File: src/rtl/snoopy_bus_arbiter_if.sv
// Snoopy bus arbitration signal bundle shared by the caches and the arbiter.
// master: cache side (drives requests); slave: arbiter side (drives grants).
interface snoopy_bus_arbiter_if #(
    parameter int NUMBER_OF_CACHES = 4
);
    localparam int OW = $clog2(NUMBER_OF_CACHES);

    logic [NUMBER_OF_CACHES-1:0] busRequest;
    logic [NUMBER_OF_CACHES-1:0] busGrant;
    logic [OW-1:0]               busOwner;
    logic                        busBusy;
    logic [NUMBER_OF_CACHES-1:0] snoopRequest;
    logic [NUMBER_OF_CACHES-1:0] snoopGrant;
    logic                        holdTimeout;

    modport master (
        output busRequest, snoopRequest,
        input  busGrant, busOwner, busBusy, snoopGrant, holdTimeout
    );

    modport slave (
        input  busRequest, snoopRequest,
        output busGrant, busOwner, busBusy, snoopGrant, holdTimeout
    );
endinterface

File: src/rtl/snoopy_bus_arbiter.sv
// Round-robin snoopy bus arbiter with optional ownership limit and snoop
// responder selection. Ports: clock, reset (sync, active-high), bus (slave).
module snoopy_bus_arbiter #(
    parameter int NUMBER_OF_CACHES = 4,
    parameter int MAX_HOLD_CYCLES  = 0
) (
    input logic                clock,
    input logic                reset,
    snoopy_bus_arbiter_if.slave bus
);
    localparam int N  = NUMBER_OF_CACHES;
    localparam int OW = $clog2(N);
    localparam int CW = (MAX_HOLD_CYCLES > 0) ? $clog2(MAX_HOLD_CYCLES + 1) : 1;
    localparam logic [OW:0]   NUM_C     = N[OW:0];
    localparam logic [CW-1:0] HOLD_LAST = (MAX_HOLD_CYCLES > 0) ?
                                          CW'(MAX_HOLD_CYCLES - 1) : '0;
    localparam logic [N-1:0]  ONE       = {{(N-1){1'b0}}, 1'b1};

    typedef enum logic [1:0] {IDLE, GRANTED, RELEASE} state_t;

    state_t        r_state, w_state;
    logic [OW-1:0] r_ptr, w_ptr;
    logic [CW-1:0] r_cnt, w_cnt;
    logic [N-1:0]  r_busGrant, w_busGrant;
    logic [OW-1:0] r_busOwner, w_busOwner;
    logic [N-1:0]  r_snoopGrant, w_snoopGrant;
    logic          r_holdTimeout, w_holdTimeout;

    logic [OW:0]   w_pick;
    logic [OW-1:0] w_win;
    logic [OW:0]   w_inc;
    logic [N-1:0]  w_cand;
    logic [N-1:0]  w_low;

    // Search upward from ptr with wrap; MSB of result flags a hit.
    function automatic logic [OW:0] rr_pick(
        input logic [N-1:0]  req,
        input logic [OW-1:0] ptr
    );
        logic [OW:0]   s;
        logic          found;
        logic [OW-1:0] win;
        s     = {1'b0, ptr};
        found = 1'b0;
        win   = '0;
        for (int k = 0; k < N; k++) begin
            if (!found && req[s[OW-1:0]]) begin
                found = 1'b1;
                win   = s[OW-1:0];
            end
            s = s + 1'b1;
            if (s == NUM_C) s = '0;
        end
        return {found, win};
    endfunction

    always_comb begin
        w_pick = rr_pick(bus.busRequest, r_ptr);
        w_win  = w_pick[OW-1:0];
        w_inc  = {1'b0, w_win} + 1'b1;
        // Owner bit masked via its one-hot grant; isolate lowest snooper.
        w_cand = bus.snoopRequest & ~r_busGrant;
        w_low  = w_cand & (~w_cand + ONE);

        w_state       = r_state;
        w_ptr         = r_ptr;
        w_cnt         = r_cnt;
        w_busGrant    = r_busGrant;
        w_busOwner    = r_busOwner;
        w_snoopGrant  = '0;
        w_holdTimeout = 1'b0;

        case (r_state)
            IDLE: begin
                if (w_pick[OW]) begin
                    w_state    = GRANTED;
                    w_busGrant = ONE << w_win;
                    w_busOwner = w_win;
                    w_ptr      = (w_inc == NUM_C) ? '0 : w_inc[OW-1:0];
                    w_cnt      = '0;
                end
            end
            GRANTED: begin
                if ((bus.busRequest & r_busGrant) == '0) begin
                    w_state    = RELEASE;
                    w_busGrant = '0;
                    w_busOwner = '0;
                end else if (MAX_HOLD_CYCLES != 0 && r_cnt == HOLD_LAST) begin
                    w_state       = RELEASE;
                    w_busGrant    = '0;
                    w_busOwner    = '0;
                    w_holdTimeout = 1'b1;
                end else begin
                    w_cnt = (&r_cnt) ? r_cnt : r_cnt + 1'b1;
                    // Keep the current snooper until its request drops.
                    if ((r_snoopGrant & bus.snoopRequest) != '0)
                        w_snoopGrant = r_snoopGrant;
                    else
                        w_snoopGrant = w_low;
                end
            end
            RELEASE: w_state = IDLE;
            default: begin
                w_state    = IDLE;
                w_busGrant = '0;
                w_busOwner = '0;
            end
        endcase
    end

    always_ff @(posedge clock) begin
        if (reset) begin
            r_state       <= IDLE;
            r_ptr         <= '0;
            r_cnt         <= '0;
            r_busGrant    <= '0;
            r_busOwner    <= '0;
            r_snoopGrant  <= '0;
            r_holdTimeout <= 1'b0;
        end else begin
            r_state       <= w_state;
            r_ptr         <= w_ptr;
            r_cnt         <= w_cnt;
            r_busGrant    <= w_busGrant;
            r_busOwner    <= w_busOwner;
            r_snoopGrant  <= w_snoopGrant;
            r_holdTimeout <= w_holdTimeout;
        end
    end

    assign bus.busGrant    = r_busGrant;
    assign bus.busOwner    = r_busOwner;
    assign bus.busBusy     = |r_busGrant;
    assign bus.snoopGrant  = r_snoopGrant;
    assign bus.holdTimeout = r_holdTimeout;
endmodule

File: src/flat_wrapper.sv
// flat-port wrapper written by rule: the top's interface ports become plain ports
module snoopy_bus_arbiter_flat 
#(
    parameter int NUMBER_OF_CACHES = 4,
    parameter int MAX_HOLD_CYCLES  = 0
)
  (clock, reset, bus_busRequest, bus_snoopRequest, bus_busGrant, bus_busOwner, bus_busBusy, bus_snoopGrant, bus_holdTimeout);
  snoopy_bus_arbiter_if #(.NUMBER_OF_CACHES(NUMBER_OF_CACHES)) bus_i ();
  input logic clock;
  input logic reset;
  input wire logic [$bits(bus_i.busRequest)-1:0] bus_busRequest;
  input wire logic [$bits(bus_i.snoopRequest)-1:0] bus_snoopRequest;
  output wire logic [$bits(bus_i.busGrant)-1:0] bus_busGrant;
  output wire logic [$bits(bus_i.busOwner)-1:0] bus_busOwner;
  output wire logic [$bits(bus_i.busBusy)-1:0] bus_busBusy;
  output wire logic [$bits(bus_i.snoopGrant)-1:0] bus_snoopGrant;
  output wire logic [$bits(bus_i.holdTimeout)-1:0] bus_holdTimeout;
  assign bus_i.busRequest = bus_busRequest;
  assign bus_i.snoopRequest = bus_snoopRequest;
  assign bus_busGrant = bus_i.busGrant;
  assign bus_busOwner = bus_i.busOwner;
  assign bus_busBusy = bus_i.busBusy;
  assign bus_snoopGrant = bus_i.snoopGrant;
  assign bus_holdTimeout = bus_i.holdTimeout;
  snoopy_bus_arbiter #(.NUMBER_OF_CACHES(NUMBER_OF_CACHES), .MAX_HOLD_CYCLES(MAX_HOLD_CYCLES)) u_core (.clock(clock), .reset(reset), .bus(bus_i));
endmodule
File: config.mk
export PLATFORM = ihp-sg13g2
export DESIGN_NAME = snoopy_bus_arbiter_flat
export DESIGN_NICKNAME = d
export VERILOG_FILES = /design/src/rtl/snoopy_bus_arbiter_if.sv /design/src/rtl/snoopy_bus_arbiter.sv /design/src/flat_wrapper.sv
export SDC_FILE = /design/constraint.sdc
export NUM_CORES = 1
export LEC_CHECK = 0
export ABC_AREA = 1
export BUFFER_PORTS_ARGS = -buffer_cell sg13g2_buf_1
export CAP_MARGIN = 20
export CORE_MARGIN = 20
export CORE_UTILIZATION = 45
export DETAILED_ROUTE_END_ITERATION = 12
export PLACE_DENSITY_LB_ADDON = 0.12
export SETUP_SLACK_MARGIN = 0.15
export SLEW_MARGIN = 20
export SYNTH_ARGS = -nofsm -noshare
export SYNTH_HDL_FRONTEND = slang
export SYNTH_SLANG_ARGS = --single-unit
export TNS_END_PERCENT = 1
File: constraint.sdc
create_clock -name clock -period 1.9 [get_ports clock]
set_clock_uncertainty 0.2 [all_clocks]
set_input_delay 0.095 -clock clock [delete_from_list [all_inputs] [get_ports clock]]
set_output_delay 0.095 -clock clock [all_outputs]
set_load 0.01 [all_outputs]
==> summary.md <==
| Metric | Value |
|---|---|
| Outcome | completed |
| Endpoints failing hold | 0 |
| Critical path required time | 1.76 ns |
| Largest net degree at the start of global routing | 8 |
| DRT iter0 DRCs | 52 |
| Synthesized cell area | 1760 um2 |
| Seq cells post-synth | 14 |
| CORE AREA | 3511 um2 |
| Final setup viols | 0 |
| Remaining Overflow, GRT | 0 |
| IO Pins | 22 |
| Vias in the first global route | 970 |
| Kind of start point of the critical path | register |
| CP most frequent cell | nand2_1 |
| Max Slew Vio Count | 0 |
| Total leakage power | 98.19 nW |
| Relative slew slack | 87.07% |
| Via Count | 934 |
| Worst Hold Class | input pin to register |
| Total negative slack | 0 ns |
| Worst-path cell chain | buf_2, nand2_1, nand2_2, nor2_2, inv_1, nor2_1, nand2_1, nand3_1, nand2_2, nor2_2, nand2_1, a21oi_1 |
| Max_cap viols | 0 |
| Full die area | 10,510 um2 |
| Post-synthesis cell count | 134 |
| H-tree Lvls | 1 |
| Max IR drop VDD | 6186 uV |
| Ratio of cells with drive above 1 in the final layout | 15.70% |
| Critical-path cell with the highest stage delay | dfrbpq_1 |
| Delay of the slowest cell on the worst path | 0.25 ns |
| Final layout net count | 184 |
| Setup CP Type | register to register |
| GRT Resource Usage Total | 4.941% |
| Post-CTS Setup Bufs | 0 |
| Ant diodes | 0 |
| Clock Latency Late Sink | 0.18 ns |
| Number of vias per cell | 5.430 |
| Fmax | 650.2 MHz |
| Worst Path Arrival | 1.39 ns |
| DRC | 0 |
| Unrepaired setup endpoints after global routing | no |
| Final wirelength | 3427 um |
| Chip Width | 102.5 um |
| Critical path buffers and inverters | 2 |
| Std cell rows | 15 |
| DR WL/cell | 19.92 um |
| Hpwl dp | 2760 um |
| Initial antenna violation count | 0 |
| Root Driver | buf_2 |
| Slew @ Worst Pin | 0.3242 ns |
| Pwr dens | 607.7 nW/um2 |
| Yosys warnings | 1 |
| Clk buf depth | 2 |
| Power, Total | 1.235 mW |
| DRT Pass-1 Iters | 4 |
| Final critical-path required period | 1.538 ns |
| Cell variety after synth | 28 |
| Dominant delay contributor by cell family on the critical path | simple AND/OR/NAND/NOR gates |
| CP endpoint kind | register |
| Gp weighted congestion | 0.4928 |
| Synth-to-Final Area Change | 15.46% |
| Final ANT Viol Nets | 0 |
| Max-fanout violation count | 0 |
| First-pass GRT wire length | 5810 um |
| CTS Buf Count | 3 |
| Hold_ws | 0.007300 ns |
| Die Y | 102.5 um |
| Tap Count | 0 |
| Initial Utilization | 50.13% |
| Critical Path Fanout Max | 7 |
| Avg Cell Area, Syn | 13.13 um2 |
| CTS clk-pin slew, worst paths | 0.08 ns |
| CTS sink cnt | 14 |
| CTS tree | done |
| Seq/Total Area, Yosys | 38.97% |
| Buffers on Ports | 20 |
| Fin crit share | 80.95% |
layout by cell type (no fill, tap or decap), types with 4 or more instances in the layout:
| cell type | Yosys | layout |
|---|---|---|
| tiehi | 1 | 14 |
| dfrbpq_1 | 14 | 14 |
| nand2_2 | 10 | 10 |
| nand2_1 | 28 | 28 |
| nand3_1 | 6 | 6 |
| buf_2 | 0 | 4 |
| nand4_1 | 4 | 4 |
| inv_1 | 12 | 12 |
| nor2_1 | 16 | 16 |
| buf_1 | 2 | 21 |
| a21oi_1 | 10 | 10 |
| nor2_2 | 5 | 5 |
cells by family after synthesis:
| logic type | after synthesis | share of synthesized area (%) |
|---|---|---|
| AND/OR/NAND/NOR | 83 | 41.75 |
| other | 2 | 0.8248 |
| buffers and inverters | 18 | 8.351 |
| XOR/XNOR | 1 | 0.8248 |
| flip-flops | 14 | 38.97 |
| AO/OA/AOI/OAI | 16 | 9.276 |
cell usage after synthesis:
library cell	count	area share, %
nor2_1	16	6.6
nand2_2	10	6.2
a21o_2	1	0.82
xnor2_1	1	0.82
tiehi	1	0.41
nand2b_1	3	1.5
inv_2	3	1.2
a21oi_1	10	5.2
nor2b_1	3	1.5
a221oi_1	1	0.82
and2_1	1	0.52
dfrbpq_1	14	39
nor4_1	1	0.62
nor2_2	5	3.1
nor3_1	1	0.52
nand4_1	4	2.5
a22oi_1	1	0.62
o21ai_1	2	1.0
nor2b_2	1	0.72
nand2_1	28	12
a21oi_2	1	0.82
buf_1	2	0.82
nor3_2	2	1.9
nand3_1	6	3.1
tielo	1	0.41
nand3b_1	2	1.4
inv_1	12	3.7
buf_16	1	2.6
per-layer routing:
layer / routed length (um) / GRT usage (%)
Metal5: 0 / 0
Metal3: 1558 / 7.832
Metal2: 1812 / 12.53
Metal4: 57 / 0
power breakdown:
part           total [mW]  internal (mW)  switching [mW]
combinational       0.573          0.218           0.355
sequential          0.570          0.517          0.0537
clock              0.0915         0.0319          0.0595
total                1.23          0.767           0.468
worst min-delay path, cell delays in order:
cell and delay, ns:
buf_1 0.07, nand4_1 0.06, nand2_1 0.06, o21ai_1 0.04, nor2_1 0.03
per-stage QoR:
step           area (um2)  cells  util [%]  setup WS, ns
4_1_cts              2030    172     57.83        0.3205
6_report             2032    172     57.88        0.3620
5_1_grt              2032    172     57.88        0.1719
3_5_place_dp         1954    166     55.66        0.3443
3_3_place_gp         1954    166     55.66        0.4439
2_1_floorplan        1854    147         -        0.5941
sequential cells by signal (all words and copies together) (netlist names):
register / flops
u_core.bus.busGrant: 4
u_core.bus.snoopGrant: 4
u_core.bus.busOwner: 2
u_core.r_ptr: 2
u_core.r_state: 2
layout make-up:
cell class	count	area, um2
timing repair buffer	25	210.5
multi-input combinational	100	912.6
inverter	15	87.09
sequential	14	685.8
fill	213	1479
tie	15	108.9
clock buffer	3	27.22
final timing paths:
kind         cells after the start                start  slack [ns]                  endpoint
max                             12      u_core.r_ptr[0]        0.36    u_core.bus.busGrant[1]
min                              5  bus_snoopRequest[3]       0.007  u_core.bus.snoopGrant[3]
max reg2reg                     12      u_core.r_ptr[0]        0.36    u_core.bus.busGrant[1]
min reg2reg                      1    u_core.r_state[1]        0.11         u_core.r_state[1]
timing repair:
item	4_1_cts	5_1_grt
endpoints found under the hold margin	7	0
gates resized for setup	0	1
hold buffers	3	0
endpoints found under the setup margin	0	1
Power figures use the tool's default switching activity.
